Note: the PDK is modified. The flow below ran on ASAP7 with modified .lib files, in which the cells' delays, pin capacitances and power were randomly rescaled. The results are therefore not those of the original ASAP7. The other PDK files (.lef, .gds, wire RC) are unchanged.

`config.mk`:
```
export PLATFORM = asap7
export DESIGN_NAME = dft_seq_ctrl_flat
export DESIGN_NICKNAME = d
export VERILOG_FILES = /design/src/rtl/dft_seq_ctrl_if.sv /design/src/rtl/dft_seq_ctrl.sv /design/src/flat_wrapper.sv
export SDC_FILE = /design/constraint.sdc
export NUM_CORES = 1
export LEC_CHECK = 0
export ABC_AREA = 1
export BUFFER_PORTS_ARGS = -buffer_cell BUFx2_ASAP7_75t_R
export CAP_MARGIN = 20
export CORE_ASPECT_RATIO = 2
export CORE_MARGIN = 1
export CORE_UTILIZATION = 60
export CORNER = TC
export CTS_BUF_LIST = BUFx8_ASAP7_75t_R
export DETAILED_ROUTE_END_ITERATION = 8
export GPL_TIMING_DRIVEN = 0
export PLACE_DENSITY = 0.81
export SLEW_MARGIN = 40
export SYNTH_ARGS = -nofsm -noshare
export SYNTH_HDL_FRONTEND = slang
export SYNTH_SLANG_ARGS = --single-unit
export TC_NLDM_LIB_FILES = /design/modified/asap7sc7p5t_AO_RVT_TT_nldm_211120.lib /design/modified/asap7sc7p5t_INVBUF_RVT_TT_nldm_220122.lib /design/modified/asap7sc7p5t_OA_RVT_TT_nldm_211120.lib /design/modified/asap7sc7p5t_SIMPLE_RVT_TT_nldm_211120.lib /design/modified/asap7sc7p5t_SEQ_RVT_TT_nldm_220123.lib
```
`constraint.sdc`:
```
# times in ps, capacitances in fF
create_clock -name clk -period 1810 [get_ports clk]
set_input_delay 543 -clock clk [delete_from_list [all_inputs] [get_ports clk]]
set_output_delay 543 -clock clk [all_outputs]
set_load 1 [all_outputs]
```
`src/rtl/dft_seq_ctrl_if.sv`:
```
// rtl/dft_seq_ctrl_if.sv - load, compute and result-handshake bus of the DFT sequencing controller
interface dft_seq_ctrl_if #(
    parameter int ADDR_W = 12
);
    logic              mem_rd_en;
    logic [ADDR_W-1:0] mem_rd_adr;
    logic              cache_wr_en;
    logic [ADDR_W-1:0] cache_wr_adr;
    logic [ADDR_W-1:0] n_idx;
    logic [ADDR_W-1:0] k_idx;
    logic [ADDR_W-1:0] tw_adr;
    logic              acc_clear;
    logic              acc_en;
    logic              result_valid;
    logic              result_ready;

    modport master (
        output mem_rd_en, mem_rd_adr, cache_wr_en, cache_wr_adr,
        output n_idx, k_idx, tw_adr, acc_clear, acc_en, result_valid,
        input  result_ready
    );

    modport slave (
        input  mem_rd_en, mem_rd_adr, cache_wr_en, cache_wr_adr,
        input  n_idx, k_idx, tw_adr, acc_clear, acc_en, result_valid,
        output result_ready
    );
endinterface

```
`src/rtl/dft_seq_ctrl.sv`:
```
// rtl/dft_seq_ctrl.sv - DFT load/compute/drain/result sequencer; DFT_SEQ_CTRL_PERF_CNT_EN adds cycle_cnt
module dft_seq_ctrl #(
    parameter int ADDR_W   = 12,
    parameter int PIPE_LAT = 3
) (
    input  logic              clk,
    input  logic              rst,
    input  logic              ce,
    input  logic              start,
    input  logic [ADDR_W-1:0] sample_num,
    output logic              busy,
    output logic              done,
    output logic [31:0]       cycle_cnt,
    dft_seq_ctrl_if.master    bus
);
    typedef enum logic [2:0] {
        S_IDLE, S_LOAD, S_LOAD_DRAIN, S_COMPUTE, S_DRAIN, S_RESULT, S_DONE
    } state_e;

    localparam logic [3:0] DRAIN_LAST = 4'(PIPE_LAT - 1);

    state_e            state_q, state_d;
    logic [ADDR_W-1:0] len_q, len_d;
    logic [ADDR_W-1:0] n_q, n_d;
    logic [ADDR_W-1:0] k_q, k_d;
    logic [ADDR_W-1:0] tw_q, tw_d;
    logic [3:0]        dcnt_q, dcnt_d;
    logic              wr_en_q;
    logic [ADDR_W-1:0] wr_adr_q;

    logic [ADDR_W-1:0] last_idx;
    logic [ADDR_W:0]   tw_sum;
    logic              tw_wrap;
    logic [ADDR_W-1:0] tw_next;
    logic              start_ok;

    assign last_idx = len_q - 1'b1;
    assign start_ok = start && (sample_num != '0);
    // tw + k < 2N always, so one conditional subtract keeps the index modulo N
    assign tw_sum   = {1'b0, tw_q} + {1'b0, k_q};
    assign tw_wrap  = tw_sum >= {1'b0, len_q};
    assign tw_next  = tw_q + k_q - (tw_wrap ? len_q : '0);

    always_ff @(posedge clk) begin
        if (rst) begin
            state_q  <= S_IDLE;
            len_q    <= '0;
            n_q      <= '0;
            k_q      <= '0;
            tw_q     <= '0;
            dcnt_q   <= '0;
            wr_en_q  <= 1'b0;
            wr_adr_q <= '0;
        end else if (ce) begin
            state_q  <= state_d;
            len_q    <= len_d;
            n_q      <= n_d;
            k_q      <= k_d;
            tw_q     <= tw_d;
            dcnt_q   <= dcnt_d;
            wr_en_q  <= (state_q == S_LOAD);
            wr_adr_q <= (state_q == S_LOAD) ? n_q : wr_adr_q;
        end
    end

    always_comb begin
        state_d = state_q;
        len_d   = len_q;
        n_d     = n_q;
        k_d     = k_q;
        tw_d    = tw_q;
        dcnt_d  = dcnt_q;
        case (state_q)
            S_IDLE: begin
                if (start_ok) begin
                    state_d = S_LOAD;
                    len_d   = sample_num;
                    n_d     = '0;
                    k_d     = '0;
                    tw_d    = '0;
                end
            end
            S_LOAD: begin
                if (n_q == last_idx) begin
                    state_d = S_LOAD_DRAIN;
                    n_d     = '0;
                end else begin
                    n_d = n_q + 1'b1;
                end
            end
            S_LOAD_DRAIN: begin
                state_d = S_COMPUTE;
                n_d     = '0;
                k_d     = '0;
                tw_d    = '0;
            end
            S_COMPUTE: begin
                if (n_q == last_idx) begin
                    state_d = S_DRAIN;
                    dcnt_d  = '0;
                end else begin
                    n_d  = n_q + 1'b1;
                    tw_d = tw_next;
                end
            end
            S_DRAIN: begin
                if (dcnt_q == DRAIN_LAST) state_d = S_RESULT;
                else                      dcnt_d  = dcnt_q + 1'b1;
            end
            S_RESULT: begin
                if (bus.result_ready) begin
                    if (k_q == last_idx) begin
                        state_d = S_DONE;
                    end else begin
                        state_d = S_COMPUTE;
                        k_d     = k_q + 1'b1;
                        n_d     = '0;
                        tw_d    = '0;
                    end
                end
            end
            S_DONE:  state_d = S_IDLE;
            default: state_d = S_IDLE;
        endcase
    end

    // strobes are gated by ce so a frozen cycle never repeats a read, write or accumulate
    assign busy             = (state_q != S_IDLE);
    assign done             = ce && (state_q == S_DONE);
    assign bus.mem_rd_en    = ce && (state_q == S_LOAD);
    assign bus.mem_rd_adr   = (state_q == S_LOAD) ? n_q : '0;
    assign bus.cache_wr_en  = ce && wr_en_q;
    assign bus.cache_wr_adr = wr_adr_q;
    assign bus.n_idx        = (state_q == S_COMPUTE) ? n_q : '0;
    assign bus.k_idx        = (state_q == S_COMPUTE || state_q == S_DRAIN || state_q == S_RESULT) ? k_q : '0;
    assign bus.tw_adr       = (state_q == S_COMPUTE) ? tw_q : '0;
    assign bus.acc_en       = ce && (state_q == S_COMPUTE);
    assign bus.acc_clear    = ce && (state_q == S_COMPUTE) && (n_q == '0);
    assign bus.result_valid = (state_q == S_RESULT);

`ifdef DFT_SEQ_CTRL_PERF_CNT_EN
    logic [31:0] cyc_q;

    always_ff @(posedge clk) begin
        if (rst) begin
            cyc_q <= '0;
        end else if (ce) begin
            if (state_q == S_IDLE && start_ok)                 cyc_q <= '0;
            else if (state_q != S_IDLE && cyc_q != '1)         cyc_q <= cyc_q + 1'b1;
        end
    end

    assign cycle_cnt = cyc_q;
`else
    assign cycle_cnt = '0;
`endif
endmodule

```
`src/flat_wrapper.sv`:
```
// flat-port wrapper written by rule: the top's interface ports become plain ports
module dft_seq_ctrl_flat 
#(
    parameter int ADDR_W   = 12,
    parameter int PIPE_LAT = 3
)
  (clk, rst, ce, start, sample_num, busy, done, cycle_cnt, bus_mem_rd_en, bus_mem_rd_adr, bus_cache_wr_en, bus_cache_wr_adr, bus_n_idx, bus_k_idx, bus_tw_adr, bus_acc_clear, bus_acc_en, bus_result_valid, bus_result_ready);
  dft_seq_ctrl_if #(.ADDR_W(ADDR_W)) bus_i ();
  input  logic clk;
  input  logic rst;
  input  logic ce;
  input  logic start;
  input  logic [ADDR_W-1:0] sample_num;
  output logic busy;
  output logic done;
  output logic [31:0] cycle_cnt;
  output wire logic [$bits(bus_i.mem_rd_en)-1:0] bus_mem_rd_en;
  output wire logic [$bits(bus_i.mem_rd_adr)-1:0] bus_mem_rd_adr;
  output wire logic [$bits(bus_i.cache_wr_en)-1:0] bus_cache_wr_en;
  output wire logic [$bits(bus_i.cache_wr_adr)-1:0] bus_cache_wr_adr;
  output wire logic [$bits(bus_i.n_idx)-1:0] bus_n_idx;
  output wire logic [$bits(bus_i.k_idx)-1:0] bus_k_idx;
  output wire logic [$bits(bus_i.tw_adr)-1:0] bus_tw_adr;
  output wire logic [$bits(bus_i.acc_clear)-1:0] bus_acc_clear;
  output wire logic [$bits(bus_i.acc_en)-1:0] bus_acc_en;
  output wire logic [$bits(bus_i.result_valid)-1:0] bus_result_valid;
  input wire logic [$bits(bus_i.result_ready)-1:0] bus_result_ready;
  assign bus_mem_rd_en = bus_i.mem_rd_en;
  assign bus_mem_rd_adr = bus_i.mem_rd_adr;
  assign bus_cache_wr_en = bus_i.cache_wr_en;
  assign bus_cache_wr_adr = bus_i.cache_wr_adr;
  assign bus_n_idx = bus_i.n_idx;
  assign bus_k_idx = bus_i.k_idx;
  assign bus_tw_adr = bus_i.tw_adr;
  assign bus_acc_clear = bus_i.acc_clear;
  assign bus_acc_en = bus_i.acc_en;
  assign bus_result_valid = bus_i.result_valid;
  assign bus_i.result_ready = bus_result_ready;
  dft_seq_ctrl #(.ADDR_W(ADDR_W), .PIPE_LAT(PIPE_LAT)) u_core (.clk(clk), .rst(rst), .ce(ce), .start(start), .sample_num(sample_num), .busy(busy), .done(done), .cycle_cnt(cycle_cnt), .bus(bus_i));
endmodule
```
`asap7_excerpts/config.mk`:
```
# Excerpt of asap7/config.mk
# The design's config.mk overrides what is set with ?=.
export DONT_USE_CELLS          = *x1p*_ASAP7* *xp*_ASAP7*
export DONT_USE_CELLS          += SDF* ICG*
export IO_PLACER_H             ?= M4
export IO_PLACER_V             ?= M5
export MIN_ROUTING_LAYER       ?= M2
export MIN_CLK_ROUTING_LAYER   ?= M4
export MAX_ROUTING_LAYER       ?= M7
```
`asap7_excerpts/tech.lef`:
```
# Excerpt of asap7/lef/asap7_tech_1x_201209.lef
LAYER M1
  TYPE ROUTING ;
  DIRECTION VERTICAL ;
  PITCH 0.036 ;
  WIDTH 0.018 ;
END M1
LAYER M2
  TYPE ROUTING ;
  DIRECTION HORIZONTAL ;
  WIDTH 0.018 ;
  PITCH 0.045 0.036 ;
END M2
LAYER M3
  TYPE ROUTING ;
  DIRECTION VERTICAL ;
  PITCH 0.036 ;
  WIDTH 0.018 ;
END M3
LAYER M4
  TYPE ROUTING ;
  DIRECTION HORIZONTAL ;
  PITCH 0.048 ;
  WIDTH 0.024 ;
END M4
LAYER M5
  TYPE ROUTING ;
  DIRECTION VERTICAL ;
  PITCH 0.048 ;
  WIDTH 0.024 ;
END M5
LAYER M6
  TYPE ROUTING ;
  DIRECTION HORIZONTAL ;
  PITCH 0.064 ;
  WIDTH 0.032 ;
END M6
LAYER M7
  TYPE ROUTING ;
  DIRECTION VERTICAL ;
  PITCH 0.064 ;
  WIDTH 0.032 ;
  TYPE ROUTING ;
  DIRECTION VERTICAL ;
END M7
# Excerpt of asap7/lef/asap7sc7p5t_28_R_1x_220121a.lef
SITE asap7sc7p5t
  CLASS CORE ;
  SIZE 0.054 BY 0.270 ;
END asap7sc7p5t
```
`asap7_excerpts/setRC.tcl`:
```
# Excerpt of asap7/setRC.tcl
# Resistance in kohm and capacitance in fF, per um of wire. Final timing uses extracted values instead.
set_layer_rc -layer M2 -resistance 4.62311E-02 -capacitance 1.84542E-01
set_layer_rc -layer M3 -resistance 3.63251E-02 -capacitance 1.53955E-01
set_layer_rc -layer M4 -resistance 2.03083E-02 -capacitance 1.89434E-01
set_layer_rc -layer M5 -resistance 1.93005E-02 -capacitance 1.71593E-01
set_layer_rc -layer M6 -resistance 1.18619E-02 -capacitance 1.76146E-01
set_layer_rc -layer M7 -resistance 1.25311E-02 -capacitance 1.47030E-01
set_wire_rc -signal -resistance 3.23151E-02 -capacitance 1.73323E-01
set_wire_rc -clock -resistance 5.13971E-02 -capacitance 1.44549E-01
```
`asap7_excerpts/modified/cells.lib`:
```
/* Modified .lib (not the original ASAP7 values) */
/* An excerpt, not the whole library; the values are the modified ones that the flow read. It holds,
   for a selection of cell families, the type with the most total area after synthesis (run 1). It
   also covers part of the worst setup path after synthesis (run 1). Some of that path's arcs have
   their delay table, with only the index points near the path's slews and loads. Where several
   tables fit an arc's edges, the slowest sets its delay; tables that set no delay on this path are
   left out. Further tables are examples, with their first few index points only. Units and nominal
   conditions, the same in each file, are given once. Other cells, attributes and tables are
   omitted. */
/* /design/modified/asap7sc7p5t_AO_RVT_TT_nldm_211120.lib (modified) */
library (asap7sc7p5t_AO_RVT_TT_nldm_211120) {
  delay_model : table_lookup;
  capacitive_load_unit (1,ff);
  leakage_power_unit : "1pW";
  time_unit : "1ps";
  voltage_unit : "1V";
  input_threshold_pct_fall : 50;
  input_threshold_pct_rise : 50;
  nom_voltage : 0.7;
  output_threshold_pct_fall : 50;
  output_threshold_pct_rise : 50;
  slew_lower_threshold_pct_fall : 10;
  slew_lower_threshold_pct_rise : 10;
  slew_upper_threshold_pct_fall : 90;
  slew_upper_threshold_pct_rise : 90;
  lu_table_template (delay_template_7x7_x1) {
    variable_1 : input_net_transition;
    variable_2 : total_output_net_capacitance;
  }
  cell (AOI21x1_ASAP7_75t_R) {
    area : 0.11664;
    leakage_power () {
      value : 106.646;
    }
    pin (Y) {
      direction : output;
      function : "(!A1 * !B) + (!A2 * !B)";
      timing () {
        related_pin : "A2";
        timing_sense : negative_unate;
        timing_type : combinational;
        cell_rise (delay_template_7x7_x1) {
          index_1 ("10, 20, 40, 80");
          index_2 ("0.36, 0.72, 1.44, 2.88, 5.76");
          values ( \
            "14.5931, 16.6233, 20.7188, 28.7383, 44.7291", \
            "17.8308, 20.1863, 24.5527, 32.6286, 48.6124", \
            "22.4142, 25.2773, 30.5392, 39.8095, 56.2287", \
            "28.6636, 32.4927, 39.0623, 50.6884, 70.0177" \
          );
        }
      }
    }
    pin (A1) {
      direction : input;
      capacitance : 0.85664;
      rise_capacitance : 0.846099;
      fall_capacitance : 0.85664;
    }
    pin (A2) {
      direction : input;
      capacitance : 0.741733;
      rise_capacitance : 0.741733;
      fall_capacitance : 0.741098;
    }
    pin (B) {
      direction : input;
      capacitance : 0.873465;
      rise_capacitance : 0.873465;
      fall_capacitance : 0.871948;
    }
  }
}
/* /design/modified/asap7sc7p5t_INVBUF_RVT_TT_nldm_220122.lib (modified) */
library (asap7sc7p5t_INVBUF_RVT_TT_nldm_211120) {
  lu_table_template (delay_template_7x7_x1) {
    variable_1 : input_net_transition;
    variable_2 : total_output_net_capacitance;
  }
  cell (BUFx2_ASAP7_75t_R) {
    area : 0.0729;
    leakage_power () {
      value : 155.526;
    }
    pin (Y) {
      direction : output;
      function : "A";
      timing () {
        related_pin : "A";
        timing_sense : positive_unate;
        timing_type : combinational;
        cell_rise (delay_template_7x7_x1) {
          index_1 ("10, 20, 40");
          index_2 ("2.88, 5.76");
          values ( \
            "24.0012, 30.6514", \
            "27.5562, 34.0579", \
            "33.5232, 40.0927" \
          );
        }
      }
    }
    pin (A) {
      direction : input;
      capacitance : 0.55565;
      rise_capacitance : 0.55565;
      fall_capacitance : 0.555599;
    }
  }
  cell (INVx1_ASAP7_75t_R) {
    area : 0.04374;
    leakage_power () {
      value : 48.0893;
    }
    pin (Y) {
      direction : output;
      function : "!A";
      timing () {
        related_pin : "A";
        timing_sense : negative_unate;
        timing_type : combinational;
        cell_fall (delay_template_7x7_x1) {
          index_1 ("5, 10, 20, 40, 80, 160");
          index_2 ("0.72, 1.44, 2.88, 5.76, 11.52");
          values ( \
            "9.18793, 12.8462, 20.0095, 34.3083, 62.9482", \
            "11.8009, 15.5442, 22.7003, 36.9483, 65.4243", \
            "15.4623, 20.4627, 28.1546, 42.3764, 70.9905", \
            "20.3016, 27.2686, 37.6123, 53.625, 82.0922", \
            "26.557, 36.2884, 50.7908, 72.128, 104.095", \
            "34.4533, 47.7955, 67.8792, 97.5043, 140.958" \
          );
        }
      }
    }
    pin (A) {
      direction : input;
      capacitance : 0.533138;
      rise_capacitance : 0.533138;
      fall_capacitance : 0.532896;
    }
  }
}
/* /design/modified/asap7sc7p5t_OA_RVT_TT_nldm_211120.lib (modified) */
library (asap7sc7p5t_OA_RVT_TT_nldm_211120) {
  lu_table_template (delay_template_7x7_x1) {
    variable_1 : input_net_transition;
    variable_2 : total_output_net_capacitance;
  }
  cell (OA21x2_ASAP7_75t_R) {
    area : 0.10206;
    leakage_power () {
      value : 136.923;
    }
    pin (Y) {
      direction : output;
      function : "(A1 * B) + (A2 * B)";
      timing () {
        related_pin : "A1";
        timing_sense : positive_unate;
        timing_type : combinational;
        cell_rise (delay_template_7x7_x1) {
          index_1 ("5, 10, 20");
          index_2 ("1.44, 2.88");
          values ( \
            "36.3904, 42.753", \
            "39.0143, 45.3725", \
            "44.7253, 50.9871" \
          );
        }
      }
    }
    pin (A1) {
      direction : input;
      capacitance : 0.571325;
      rise_capacitance : 0.563559;
      fall_capacitance : 0.571325;
    }
    pin (A2) {
      direction : input;
      capacitance : 0.602438;
      rise_capacitance : 0.601442;
      fall_capacitance : 0.602438;
    }
    pin (B) {
      direction : input;
      capacitance : 0.589834;
      rise_capacitance : 0.589834;
      fall_capacitance : 0.582064;
    }
  }
}
/* /design/modified/asap7sc7p5t_SIMPLE_RVT_TT_nldm_211120.lib (modified) */
library (asap7sc7p5t_SIMPLE_RVT_TT_nldm_211120) {
  lu_table_template (delay_template_7x7_x1) {
    variable_1 : input_net_transition;
    variable_2 : total_output_net_capacitance;
  }
  power_lut_template (power_template_7x7_x1) {
    variable_1 : input_transition_time;
    variable_2 : total_output_net_capacitance;
  }
  cell (AND2x2_ASAP7_75t_R) {
    area : 0.08748;
    leakage_power () {
      value : 218.688;
    }
    pin (Y) {
      direction : output;
      function : "(A * B)";
      timing () {
        related_pin : "B";
        timing_sense : positive_unate;
        timing_type : combinational;
        cell_rise (delay_template_7x7_x1) {
          index_1 ("20, 40");
          index_2 ("1.44, 2.88");
          values ( \
            "40.9532, 47.0371", \
            "49.6155, 55.8482" \
          );
        }
      }
    }
    pin (A) {
      direction : input;
      capacitance : 0.478493;
      rise_capacitance : 0.478493;
      fall_capacitance : 0.465402;
    }
    pin (B) {
      direction : input;
      capacitance : 0.521059;
      rise_capacitance : 0.520765;
      fall_capacitance : 0.521059;
    }
  }
  cell (FAx1_ASAP7_75t_R) {
    area : 0.20412;
    leakage_power () {
      value : 212.189;
    }
    pin (CON) {
      direction : output;
      function : "(!A * !B) + (!A * !CI) + (!B * !CI)";
      timing () {
        related_pin : "CI";
        timing_sense : negative_unate;
        timing_type : combinational;
        when : "(!A * B)";
        cell_rise (delay_template_7x7_x1) {
          index_1 ("40, 80, 160");
          index_2 ("0.72, 1.44");
          values ( \
            "45.1085, 54.4434", \
            "58.8146, 71.39", \
            "77.7792, 94.1764" \
          );
        }
      }
    }
    pin (SN) {
      direction : output;
      function : "(A * B * !CI) + (A * !B * CI) + (!A * B * CI) + (!A * !B * !CI)";
    }
    pin (A) {
      direction : input;
      capacitance : 2.00966;
      rise_capacitance : 2.00562;
      fall_capacitance : 2.00966;
    }
    pin (B) {
      direction : input;
      capacitance : 2.19638;
      rise_capacitance : 2.19545;
      fall_capacitance : 2.19638;
    }
    pin (CI) {
      direction : input;
      capacitance : 1.64391;
      rise_capacitance : 1.64153;
      fall_capacitance : 1.64391;
    }
  }
  cell (NAND2x1_ASAP7_75t_R) {
    area : 0.08748;
    leakage_power () {
      value : 134.116;
    }
    pin (Y) {
      direction : output;
      function : "(!A) + (!B)";
      internal_power () {
        related_pin : "B";
        rise_power (power_template_7x7_x1) {
          index_1 ("5, 10, 20");
          index_2 ("0.72, 1.44, 2.88");
          values ( \
            "0.188078, 0.19556, 0.201619", \
            "0.180679, 0.186541, 0.193321", \
            "0.173359, 0.177819, 0.184575" \
          );
        }
      }
    }
    pin (A) {
      direction : input;
      capacitance : 1.00008;
      rise_capacitance : 1.00008;
      fall_capacitance : 0.963511;
    }
    pin (B) {
      direction : input;
      capacitance : 1.00023;
      rise_capacitance : 0.998731;
      fall_capacitance : 1.00023;
    }
  }
  cell (NAND3x1_ASAP7_75t_R) {
    area : 0.16038;
    pin (Y) {
      direction : output;
      function : "(!A) + (!B) + (!C)";
      timing () {
        related_pin : "A";
        timing_sense : negative_unate;
        timing_type : combinational;
        cell_fall (delay_template_7x7_x1) {
          index_1 ("10, 20, 40");
          index_2 ("0.72, 1.44");
          values ( \
            "10.639, 13.2278", \
            "13.185, 16.6095", \
            "16.3464, 21.0681" \
          );
        }
      }
    }
    pin (A) {
      direction : input;
      capacitance : 1.30652;
      rise_capacitance : 1.30541;
      fall_capacitance : 1.30652;
    }
    pin (B) {
      direction : input;
      capacitance : 1.27293;
      rise_capacitance : 1.27293;
      fall_capacitance : 1.21924;
    }
    pin (C) {
      direction : input;
      capacitance : 1.22008;
      rise_capacitance : 1.22008;
      fall_capacitance : 1.16132;
    }
  }
  cell (NOR2x1_ASAP7_75t_R) {
    area : 0.08748;
    leakage_power () {
      value : 65.6502;
    }
    pin (Y) {
      direction : output;
      function : "(!A * !B)";
      timing () {
        related_pin : "A";
        timing_sense : negative_unate;
        timing_type : combinational;
        cell_rise (delay_template_7x7_x1) {
          index_1 ("10, 20, 40, 80");
          index_2 ("0.72, 1.44");
          values ( \
            "18.3173, 23.1201", \
            "22.372, 27.7164", \
            "27.7788, 34.2166", \
            "34.6117, 43.1479" \
          );
        }
      }
      internal_power () {
        related_pin : "B";
        rise_power (power_template_7x7_x1) {
          index_1 ("5, 10, 20");
          index_2 ("0.72, 1.44");
          values ( \
            "0.232643, 0.237202", \
            "0.225267, 0.232283", \
            "0.220203, 0.223941" \
          );
        }
      }
    }
    pin (A) {
      direction : input;
      capacitance : 0.811102;
      rise_capacitance : 0.780632;
      fall_capacitance : 0.811102;
    }
    pin (B) {
      direction : input;
      capacitance : 0.823916;
      rise_capacitance : 0.823916;
      fall_capacitance : 0.821915;
    }
  }
  cell (OR3x1_ASAP7_75t_R) {
    area : 0.08748;
    leakage_power () {
      value : 83.9685;
    }
    pin (Y) {
      direction : output;
      function : "(A) + (B) + (C)";
      timing () {
        related_pin : "B";
        timing_sense : positive_unate;
        timing_type : combinational;
        cell_fall (delay_template_7x7_x1) {
          index_1 ("40, 80");
          index_2 ("0.72, 1.44, 2.88");
          values ( \
            "60.6133, 66.822, 77.0531", \
            "72.1468, 78.6723, 89.263" \
          );
        }
      }
    }
    pin (A) {
      direction : input;
      capacitance : 0.561934;
      rise_capacitance : 0.561934;
      fall_capacitance : 0.559941;
    }
    pin (B) {
      direction : input;
      capacitance : 0.525409;
      rise_capacitance : 0.514656;
      fall_capacitance : 0.525409;
    }
    pin (C) {
      direction : input;
      capacitance : 0.525681;
      rise_capacitance : 0.513924;
      fall_capacitance : 0.525681;
    }
  }
  cell (TIELOx1_ASAP7_75t_R) {
    area : 0.04374;
    leakage_power () {
      value : 1.37414;
    }
    pin (L) {
      direction : output;
      function : "0";
    }
  }
  cell (XOR2x2_ASAP7_75t_R) {
    area : 0.16038;
    leakage_power () {
      value : 179.471;
    }
    pin (Y) {
      direction : output;
      function : "(A * !B) + (!A * B)";
      timing () {
        related_pin : "A";
        timing_sense : positive_unate;
        timing_type : combinational;
        when : "!B";
        cell_fall (delay_template_7x7_x1) {
          index_1 ("10, 20, 40, 80");
          index_2 ("1.44, 2.88");
          values ( \
            "44.1022, 49.9003", \
            "49.2206, 55.001", \
            "59.6627, 65.4464", \
            "75.6586, 81.723" \
          );
        }
      }
    }
    pin (A) {
      direction : input;
      capacitance : 0.801128;
      rise_capacitance : 0.730058;
      fall_capacitance : 0.801128;
    }
    pin (B) {
      direction : input;
      capacitance : 0.845667;
      rise_capacitance : 0.845667;
      fall_capacitance : 0.838973;
    }
  }
}
/* /design/modified/asap7sc7p5t_SEQ_RVT_TT_nldm_220123.lib (modified) */
library (asap7sc7p5t_SEQ_RVT_TT_nldm_220123) {
  lu_table_template (delay_template_7x7) {
    variable_1 : input_net_transition;
    variable_2 : total_output_net_capacitance;
  }
  power_lut_template (passive_power_template_7x1) {
    variable_1 : input_transition_time;
  }
  cell (DFFHQNx1_ASAP7_75t_R) {
    area : 0.2916;
    leakage_power () {
      value : 346.903;
    }
    pin (QN) {
      direction : output;
      function : "IQN";
      timing () {
        related_pin : "CLK";
        timing_sense : non_unate;
        timing_type : rising_edge;
        cell_rise (delay_template_7x7) {
          index_1 ("5, 10");
          index_2 ("0.72, 1.44, 2.88");
          values ( \
            "70.7973, 78.1553, 90.1393", \
            "73.4031, 80.7694, 92.756" \
          );
        }
      }
    }
    pin (CLK) {
      direction : input;
      capacitance : 0.360799;
      rise_capacitance : 0.360595;
      fall_capacitance : 0.360799;
      internal_power () {
        when : "(!D * !QN)";
        fall_power (passive_power_template_7x1) {
          index_1 ("5, 10");
          values ( \
            "0.648436, 0.644558" \
          );
        }
      }
    }
    pin (D) {
      direction : input;
      capacitance : 0.424705;
      rise_capacitance : 0.424705;
      fall_capacitance : 0.422337;
    }
    ff (IQN,IQNN) {
      clocked_on : "CLK";
      next_state : "!D";
    }
  }
}
```
Results with the modified .lib:
# Use of the excerpt's cells after synthesis (run 1)
# synth_cell_usage
lib_cell	n	total_area_um2
DFFHQNx1	68	19.829
NAND2x1	171	14.959
NOR2x1	125	10.935
AOI21x1	84	9.798
XOR2x2	46	7.377
INVx1	158	6.911
NAND3x1	39	6.255
BUFx2	73	5.322
OA21x2	40	4.082
FAx1	13	2.654
OR3x1	22	1.925
AND2x2	21	1.837
TIELOx1	1	0.044
other types (26)	126	15.557
all cells	987	107.484

# Worst setup path after synthesis (run 1), arc by arc
# OpenSTA, ideal clock, no wires.
# synth_launch
kind	register to register
launch_clock_arrival_ps	0.0
# synth_path_arcs
lib_cell	pins	edges	input_slew_ps	fanout	load_fF	cell_delay_ps	t_out_ps
DFFHQNx1	CLK to QN	rise to rise	0.0	1	0.56	66.5	66.5
BUFx2	A to Y	rise to rise	24.7	7	5.14	34.1	100.6
INVx1	A to Y	rise to fall	28.6	4	3.42	35.0	135.6
NAND2x1	B to Y	fall to rise	43.3	2	2.64	36.9	172.5
FAx1	CI to CON	rise to fall	42.5	3	2.61	57.0	229.5
NAND3x1	C to Y	fall to rise	80.8	2	1.84	54.9	284.5
AOI21x1	A1 to Y	rise to fall	55.6	4	3.27	42.1	326.6
AOI21x1	A2 to Y	fall to rise	50.1	4	3.51	46.3	372.9
INVx1	A to Y	rise to fall	60.7	2	2.00	36.8	409.7
NAND2x1	B to Y	fall to rise	41.3	2	2.05	32.4	442.1
AOI21x1	A2 to Y	rise to fall	36.5	1	0.81	19.6	461.7
NOR2x1	A to Y	fall to rise	25.1	1	1.00	25.9	487.7
(+12 left out)	--	--	--	--	--	--	--
FAx1	CI to CON	fall to rise	47.2	1	0.53	45.0	966.1
INVx1	A to Y	rise to fall	69.4	3	1.97	38.8	1004.9
OR3x1	B to Y	fall to fall	43.7	1	0.96	63.8	1068.7
NAND2x1	A to Y	fall to rise	24.4	2	1.16	23.7	1092.4
AO21x1	A1 to Y	rise to rise	25.3	2	1.34	33.9	1126.4
AND2x2	B to Y	rise to rise	23.5	2	1.05	40.8	1167.2
INVx1	A to Y	rise to fall	17.7	1	0.30	11.9	1179.1
AO22x1	B1 to Y	fall to fall	11.3	2	1.53	43.2	1222.3
XOR2x2	A to Y	fall to fall	25.2	1	0.96	50.0	1272.3
NAND2x1	A to Y	fall to rise	16.7	1	1.31	21.2	1293.5
NAND3x1	A to Y	rise to fall	24.6	1	0.74	14.0	1307.5
AOI21x1	A2 to Y	fall to rise	20.2	1	0.42	18.3	1325.8
# synth_path_end
arrival_time_ps	1325.8
required_time_ps	1779.5
path_slack_ps	453.7

Results with the modified .lib:
==> run metrics, run 1 <==
outcome=completed; VDD IR-drop max=487.6 uV; CP max FO=10; f_max=0.6400 GHz; hold_buf cts=0; unrepaired setup endpoints after global routing=false; Routed Antenna Nets=0; largest net degree at the start of global routing=13; Synth Flop Type=DFFHQNx1; CTS sink cnt=68; register area share after synthesis=18.45%; Synth Register Bits=68; most frequent CP cell=NAND2x1; PD cells=1437 mW/mm^2; Worst Max-Slew Pin Slew=180.7 ps; starting density of the core=61.40%; Hold Crit Class=reg2reg; Max Cap Viol=0; vias in the first global route=7651; Worst-path clk slew=16 ps; n_diodes=0; Total GRT Usage=12.07%; routed len/inst=1.869 um; non-filler cells, final=1255; hpwl dp=1979 um; die width=11.46 um; die area=239.9 um^2; filler cell count in the final layout=1018; Final #Nets=1142; WS Path Type=reg2reg; Final Cycle Share=86.33%; CP Capture Type=flip-flop; worst-skew pair later-pin latency=59 ps; CP required=1845 ps; Root Buffer=BUFx8; post-cts sizing count=0; Worst EP arrival=1598 ps; M4 routed WL=156 um; Residual DRC=0; H-tree depth=3; routability congestion estimate=0.5952; Placeable Area=175.0 um^2; Ports=116; slowest CP cell=FAx1; Clock Skew=3.423 ps; Port Buffer Count=83; M2 Wirelength=695 um; WL M3=1435 um; Mapped Area=107.5 um^2; Detailed Route WL=2346 um; Initial DRT Pass Iterations=4; 1st-iter DRT viols=91; dpl cells=1239; static leakage=126.4 nW; synthesized instance count=987; TritonCTS buffer count=9; asr flop ratio synth=0%; vias=7873; first-pass GRT wire length=3666 um; CTS Buffer Depth=2; Final min period=1563 ps; max_slew headroom=43.53%; Synth Area per Inst=0.1089 um^2; final hold vios=0; Warnings, synthesis=1; Yosys cell types=39; Die Height=20.93 um; crit path launch type=flip-flop; CTS tree=done; total setup buffers inserted after CTS=0; Area growth syn-to-layout=12.57%; global route overflow=0; vias per std cell=6.273; setup TNS=0 ps; crit-path max cell delay=140 ps; fraction of layout instances using a drive strength above 1=29.99%; final setup vio count=0; num rows=69; Slew Viols, Final=0
cell usage after synthesis, types with 3 or more instances:
cell type	instances	share of area, %
OR2x2	6	0.49
BUFx6f	3	0.41
FAx1	13	2.5
INVx1	158	6.4
OA21x2	40	3.8
AO21x1	21	1.7
NOR2x2	3	0.41
AOI21x1	84	9.1
NAND3x2	6	1.6
BUFx2	73	5.0
BUFx3	3	0.24
OA211x2	12	1.3
AOI22x1	4	0.54
MAJx2	3	0.37
XOR2x2	46	6.9
NAND3x1	39	5.8
OR3x1	22	1.8
AND4x1	7	0.66
XNOR2x2	6	0.90
OAI21x1	20	2.2
AND3x1	4	0.33
NAND2x2	3	0.41
NOR2x1	125	10
NAND2x1	171	14
AND2x2	21	1.7
INVx2	9	0.49
DFFHQNx1	68	18
placed cells by master, fill, tap and decap left out, types with 7 or more instances in the layout:
cell	instances
AND2x2	21
AND4x1	7
AO21x1	21
AOI21x1	84
BUFx2	156
BUFx8	9
DFFHQNx1	68
FAx1	13
INVx1	160
INVx2	9
NAND2x1	171
NAND3x1	39
NOR2x1	125
OA211x2	12
OA21x2	40
OAI21x1	20
OR3x1	22
TIELOx1	32
XOR2x2	46
critical path, delay by kind of cell (launching register included):
| family | cells | cell delay (ps) |
|---|---|---|
| XOR/XNOR | 1 | 54 |
| flip-flops | 1 | 75 |
| AND/OR/NAND/NOR | 14 | 483 |
| AO/OA/AOI/OAI | 6 | 243 |
| buffers and inverters | 9 | 348 |
| adder cells (fa/ha/maj) | 4 | 321 |
metal layers:
metal	global-route usage, %	up-vias	part of all wire (%)
M6	0	0	0
M4	2.760	64	6.6
M5	3.003	0	2.5
M7	0	-	0
M3	31.40	330	61
M2	20.05	4270	30
M1	-	3209	-
path summary, 6_finish.rpt:
check	cells past startpoint	slack, ps	endpoint	start
worst max-delay path	34	247	u_core.tw_q[11]	u_core.k_q[0]
worst min-delay path	2	101	u_core.bus.cache_wr_adr[10]	u_core.bus.cache_wr_adr[10]
worst max register to register	34	247	u_core.tw_q[11]	u_core.k_q[0]
worst min register to register	2	101	u_core.bus.cache_wr_adr[10]	u_core.bus.cache_wr_adr[10]
logic make-up after synthesis:
group / count (synthesis) / synth area share (%)
XOR/XNOR: 53 / 7.922
AND/OR/NAND/NOR: 413 / 38.37
AO/OA/AOI/OAI: 188 / 19.67
adder cells (fa/ha/maj): 16 / 2.835
other: 1 / 0.04069
buffers and inverters: 248 / 12.71
flip-flops: 68 / 18.45
per-stage QoR:
stage	util (%)	power [mW]	hold slack (ps)	area, um^2	worst slack (ps)
finish	69.12	0.1739	100.7	121.0	247.4
global route	69.12	0.1791	103.3	121.0	188.8
CTS	69.12	0.1742	101.6	121.0	256.4
detailed placement	67.93	0.1415	100.7	118.9	264.6
global placement	67.93	0.1408	98.78	118.9	274.2
floorplan	-	0.1307	95.74	108.8	453.7
report_power, final:
group          switching [mW]  leakage [nW]  internal [mW]  total (mW)
Clock                  0.0161          2.95         0.0177      0.0338
Combinational          0.0480           101         0.0347      0.0828
Sequential            0.00154          22.6         0.0556      0.0572
cell type report:
type | count | area (um^2) | area share (%)
buffer | 80 | 6.138 | 5.073
clock inverter | 7 | 0.5103 | 0.4217
tap | 138 | 4.024 | 3.326
timing repair buffer | 83 | 6.051 | 5.001
inverter | 168 | 7.523 | 6.218
multi-input combinational | 670 | 73.95 | 61.12
clock buffer | 9 | 1.575 | 1.301
sequential | 68 | 19.83 | 16.39
tie | 32 | 1.400 | 1.157
sequential cells by signal (all words and copies together), names as in the netlist:
| register | flops |
|---|---|
| u_core.bus.cache_wr_adr | 12 |
| u_core.dcnt_q | 4 |
| u_core.k_q | 12 |
| u_core.len_q | 12 |
| u_core.n_q | 12 |
| u_core.state_q | 3 |
| u_core.tw_q | 12 |
| u_core.wr_en_q | 1 |
No activity file was read; power rests on OpenSTA's default activity.
==> run 2, diff against run 1 <==
--- a/config.mk
+++ b/config.mk
@@ -10,12 +10,12 @@
 export CAP_MARGIN = 20
 export CORE_ASPECT_RATIO = 2
 export CORE_MARGIN = 1
-export CORE_UTILIZATION = 60
+export CORE_UTILIZATION = 54
 export CORNER = TC
 export CTS_BUF_LIST = BUFx8_ASAP7_75t_R
 export DETAILED_ROUTE_END_ITERATION = 8
 export GPL_TIMING_DRIVEN = 0
-export PLACE_DENSITY = 0.81
+export PLACE_DENSITY = 0.77
 export SLEW_MARGIN = 40
 export SYNTH_ARGS = -nofsm -noshare
 export SYNTH_HDL_FRONTEND = slang
==> constraint.sdc (replaced) <==
# times in ps, capacitances in fF
create_clock -name clk -period 1377 [get_ports clk]
set_input_delay 413.1 -clock clk [delete_from_list [all_inputs] [get_ports clk]]
set_output_delay 413.1 -clock clk [all_outputs]
set_load 1 [all_outputs]
Results with the modified .lib:
==> run metrics, run 2 (synthesis results as in run 1) <==
Worst EP arrival=1367 ps; first-pass GRT wire length=3765 um; Routed Antenna Nets=0; Hold Crit Class=reg2reg; GRT M2 Usage=18.61%; 1st-iter DRT viols=121; Final #Nets=1188; WHS Path Cells=2; CP max FO=5; Root Buffer=BUFx8; max_slew headroom=50.42%; commonest non-fill, non-tap cell in the layout=NAND2x1; Max Cap Viol=0; Port Buffer Count=83; Residual DRC=0; CP Capture Type=flip-flop; part of the power in the clock network=20.3%; num rows=73; static leakage=139.2 nW; f_max=0.7519 GHz; Slew Viols, Final=0; routed len/inst=1.879 um; WS Path Type=reg2reg; H-tree depth=3; Placeable Area=195.8 um^2; global route overflow=0; n_diodes=0; vias per std cell=6.154; Initial DRT Pass Iterations=4; GRT Max-Usage Layer=M3; Final Cycle Share=96.58%; final setup vio count=0; NetSw=0.08980 mW; Ports=116; TritonCTS buffer count=9; Int Pwr=0.1496 mW; CTS tree=done; PD cells=1897 mW/mm^2; Clock Skew=3.363 ps; hold_buf cts=0; Flop pwr share=31.3%; CTS sink cnt=68; CTS Buffer Depth=2; Final min period=1330 ps; commonest non-fill, non-tap cells in the layout=169 x NAND2x1, 152 x BUFx2, 141 x INVx1; Detailed Route WL=2460 um; switching share of power=37.49%; crit path launch type=flip-flop; power after layout=0.2396 mW; Worst-path clk slew=17 ps; fraction of layout instances using a drive strength above 1=35.25%; power share of the combinational group=48.3%; CP required=1414 ps; final hold vios=0; outcome=completed; Placement Cell Area=119.1 um^2; vias=8056; VDD IR-drop max=566.0 uV; routability congestion estimate=0.6088; slowest CP cell=FAx1; crit-path max cell delay=127 ps; hpwl dp=2000 um; die area=262.9 um^2; M3 global-route usage=29.06%; Die Height=21.95 um; hold_ws=101.3 ps; Worst Max-Slew Pin Slew=158.6 ps; vias in the first global route=7778; Area growth syn-to-layout=17.48%; M4 usage=3.430%; worst-skew pair later-pin latency=61 ps; starting density of the core=54.88%; largest net degree at the start of global routing=14; Total GRT Usage=11.36%; most frequent CP cell=AOI21x1; cell count of the worst reg-to-reg path=33; die width=11.98 um; Post-Layout Inst Area=126.3 um^2
==> run 2: cell types whose count changed in the layout (fill, tap and decap cells not counted), sizes merged <==
cell	change
BUF	+47
INV	-1
==> run 2: power by group through the flow <==
stage | Sequential [mW] | Combinational, mW | Clock [mW]
6_report | 0.0751 | 0.116 | 0.0487
5_1_grt | 0.0752 | 0.121 | 0.0509
4_1_cts | 0.0751 | 0.110 | 0.0489
3_5_place_dp | 0.0774 | 0.109 | 0
3_3_place_gp | 0.0774 | 0.108 | 0
2_1_floorplan | 0.0772 | 0.0946 | 0
==> run 2: per-layer routing <==
metal | routed length, um | up-vias
M1 | - | 3302
M2 | 721 | 4347
M3 | 1483 | 352
M4 | 183 | 55
M5 | 71 | 0
M6 | 0 | 0
M7 | 0 | -
==> run 2: area by class of cell <==
cell class,count,area [um^2]
Tap cell,146,4.257
Fill cell,1113,69.56
Inverter,168,7.859
Buffer,80,6.269
Tie cell,32,1.400
Clock inverter,6,0.5249
Clock buffer,10,1.750
Timing Repair Buffer,129,10.12
Multi-Input combinational cell,670,74.21
Sequential cell,68,19.89
==> run 2: critical path, delay by kind of cell (launching register included) <==
kind | cells | cell delay, ps
AND/OR/NAND/NOR | 11 | 351
adder cells (fa/ha/maj) | 4 | 292
AO/OA/AOI/OAI | 8 | 285
buffers and inverters | 9 | 244
flip-flops | 1 | 77
XOR/XNOR | 1 | 47
==> run 2: per-stage QoR <==
step,setup TNS [ps],setup slack [ps],std cells,util [%]
after CTS,0,0.7147,1280,62.97
after detailed placement,-348.6,-181.2,1247,60.84
after global placement,-273.2,-161.5,1247,60.84
after global routing,-6.539,-6.539,1309,64.48
final,0,47.09,1309,64.48
after floorplan,0,20.70,1018,-
==> run 2: path summary, 6_finish.rpt <==
kind | from | end | slack, ps
max | u_core.k_q[0] | u_core.tw_q[11] | 47
min reg2reg | u_core.bus.cache_wr_adr[10] | u_core.bus.cache_wr_adr[10] | 101
max reg2reg | u_core.k_q[0] | u_core.tw_q[11] | 47
min | u_core.bus.cache_wr_adr[10] | u_core.bus.cache_wr_adr[10] | 101
==> run 2: repair_timing <==
| item | in CTS | in global routing |
|---|---|---|
| setup buffers | 17 | 26 |
| gates resized for setup | 21 | 19 |
| endpoints found under the setup margin | 5 | 1 |
| gates cloned | 0 | 1 |
| pin swaps | 18 | 23 |
==> run 3, diff against run 2 <==
--- a/config.mk
+++ b/config.mk
@@ -5,12 +5,11 @@
 export SDC_FILE = /design/constraint.sdc
 export NUM_CORES = 1
 export LEC_CHECK = 0
-export ABC_AREA = 1
-export BUFFER_PORTS_ARGS = -buffer_cell BUFx2_ASAP7_75t_R
+export BUFFER_PORTS_ARGS = -buffer_cell BUFx4_ASAP7_75t_R
 export CAP_MARGIN = 20
 export CORE_ASPECT_RATIO = 2
 export CORE_MARGIN = 1
-export CORE_UTILIZATION = 54
+export CORE_UTILIZATION = 53
 export CORNER = TC
 export CTS_BUF_LIST = BUFx8_ASAP7_75t_R
 export DETAILED_ROUTE_END_ITERATION = 8
Results with the modified .lib:
==> run metrics, run 3 <==
CP max FO=10; starting density of the core=54.24%; Worst EP arrival=1545 ps; final hold vios=0; CP Capture Type=flip-flop; asr flop ratio synth=0%; routability congestion estimate=0.6156; worst r2r src=u_core.k_q[2]; Die Height=20.44 um; worst-skew pair later-pin latency=59 ps; Worst-path clk slew=16 ps; filler cell count in the final layout=915; Placement Cell Area=103.9 um^2; Total GRT Usage=11.96%; post-synth top area cell=DFFHQNx1; outcome=finished with violations; register area share after synthesis=22.01%; Clock Skew=3.042 ps; Initial DRT Pass Iterations=4; CTS sink cnt=68; vias=6972; unrepaired setup endpoints after global routing=true; fraction of layout instances using a drive strength above 1=52.17%; Residual DRC=0; final setup margin=-119.4 ps; Port Buffer Count=82; failing checks=setup timing; VDD IR-drop max=697.5 uV; f_max=0.6683 GHz; commonest non-fill, non-tap cell in the layout=BUFx4; 1st-iter DRT viols=164; Post-Layout Inst Area=107.8 um^2; Synth area leaders=DFFHQNx1 22%, XNOR2x2 9.6%, AND2x2 7.6%; power after layout=0.1758 mW; Final Cycle Share=108.7%; Root Buffer=BUFx8; final setup vio count=2; Detailed Route WL=2252 um; Synth Flop Type=DFFHQNx1; routed len/inst=2.180 um; Routed Antenna Nets=0; die area=229.3 um^2; Area growth syn-to-layout=19.65%; WS Path Type=reg2reg; synthesized instance count=748; Hold Crit Class=reg2reg; Max Cap Viol=0; vias in the first global route=6877; Final min period=1496 ps; dpl cells=998; Final #Nets=925; global route overflow=0; cell count of the worst reg-to-reg path=24; num rows=67; Reg-to-Reg End=u_core.tw_q[11]; utilization after layout=64.90%; Mapped Area=90.08 um^2; Ports=116; CP required=1426 ps; Yosys top cell area share=22.01%; setup TNS=-128.0 ps; top-count cell post-synth=AND2x2; max_slew headroom=44.64%; largest net degree at the start of global routing=12; vias per std cell=6.749; top cells by count, synth=78 x AND2x2, 75 x INVx1, 73 x BUFx2; crit path launch type=flip-flop; Yosys cell types=45; commonest non-fill, non-tap cells in the layout=82 x BUFx4, 78 x AND2x2, 76 x INVx1; Warnings, synthesis=1; hpwl dp=1859 um; n_diodes=0; static leakage=128.5 nW; Synth Register Bits=68; Worst Max-Slew Pin Slew=177.2 ps; CTS Buffer Depth=2; non-filler cells, final=1033; Synth Area per Inst=0.1204 um^2; hold path startpoint=u_core.wr_en_q; die width=11.22 um; hold_ws=124.2 ps; H-tree depth=3; setup slack, reg-to-reg=-119 ps; Slew Viols, Final=0; WHS Path Cells=2; TritonCTS buffer count=9; Hold Path Sink=u_core.wr_en_q; CTS tree=done; first-pass GRT wire length=3396 um; Placeable Area=166.1 um^2; PD cells=1631 mW/mm^2; Place WS=-206.9 ps
run 3: changes by cell type after synthesis, sizes merged, moves of 22 or more:
cell	previous run	this run
OA21	40	18
AOI21	84	7
NAND3	45	8
NOR2	128	37
XNOR2	6	58
NAND2	174	34
OA211	12	39
INV	168	75
AND2	21	80
run 3: report_power, final:
group	leakage [nW]	total, mW	switching (mW)	internal [mW]
Combinational	103	0.0623	0.0258	0.0365
Clock	2.81	0.0426	0.0197	0.0229
Sequential	22.8	0.0709	0.00131	0.0696
run 3: worst max-delay path by stage:
stage | cells after the start | to | from
5_1_grt | 26 | u_core.tw_q[11] | u_core.tw_q[0]
2_1_floorplan | 27 | u_core.tw_q[11] | u_core.tw_q[0]
4_1_cts | 27 | u_core.tw_q[11] | u_core.tw_q[0]
3_5_place_dp | 27 | u_core.tw_q[11] | u_core.tw_q[0]
6_report | 24 | u_core.tw_q[11] | u_core.k_q[2]
3_3_place_gp | 27 | u_core.tw_q[11] | u_core.tw_q[0]
run 3: kinds of logic (layout without fill, tap and decap cells):
group / Yosys count / in the layout / share of synthesized area, %
fa+ha+maj: 33 / 33 / 5.860
xor+xnor: 85 / 85 / 15.20
flops: 68 / 68 / 22.01
simple gates: 254 / 254 / 26.42
other cells: 1 / 32 / 0.04856
buf+inv: 153 / 273 / 10.17
compound gates: 154 / 154 / 20.30
run 3: layout make-up:
type                            count  area (um^2)  area share [%]
Buffer                             77        5.876           5.452
Clock buffer                        9        1.575           1.461
Clock inverter                      6       0.3937          0.3653
Inverter                           75        3.281           3.044
Multi-Input combinational cell    526        61.06           56.66
Sequential cell                    68        19.86           18.43
Tap cell                          134        3.907           3.626
Tie cell                           32        1.400           1.299
Timing Repair Buffer              106        10.42           9.673
run 3: metal layers:
metal  up-vias  global-route usage (%)  routed length, um
M7           -                       0                  0
M6           0                       0                  0
M5           0                   4.392                119
M4          98                   2.438                162
M3         371                   30.96               1344
M2        3777                   18.73                626
M1        2726                       -                  -
run 3: worst max-delay path, cell delays in order, from the launching register on:
cell,delay [ps]
DFFHQNx1,97
BUFx2,51
OA222x2,73
OR3x1,65
OA221x2,79
OA21x2,54
XNOR2x2,56
OA222x2,70
AOI221x1,35
AO21x1,51
AO21x2,48
FAx1,110
FAx1,81
INVx1,46
FAx1,64
MAJx2,58
MAJx2,44
MAJx2,44
AOI221x1,28
OA22x2,67
MAJx2,52
MAJx2,46
XNOR2x2,49
AO33x2,63
OR3x1,49
run 3: what timing repair did:
action	4_1_cts	5_1_grt
endpoints found under the hold margin	0	0
setup buffers	16	5
pin swaps	17	16
gates resized for setup	5	1
endpoints found under the setup margin	4	3
hold buffers	0	0
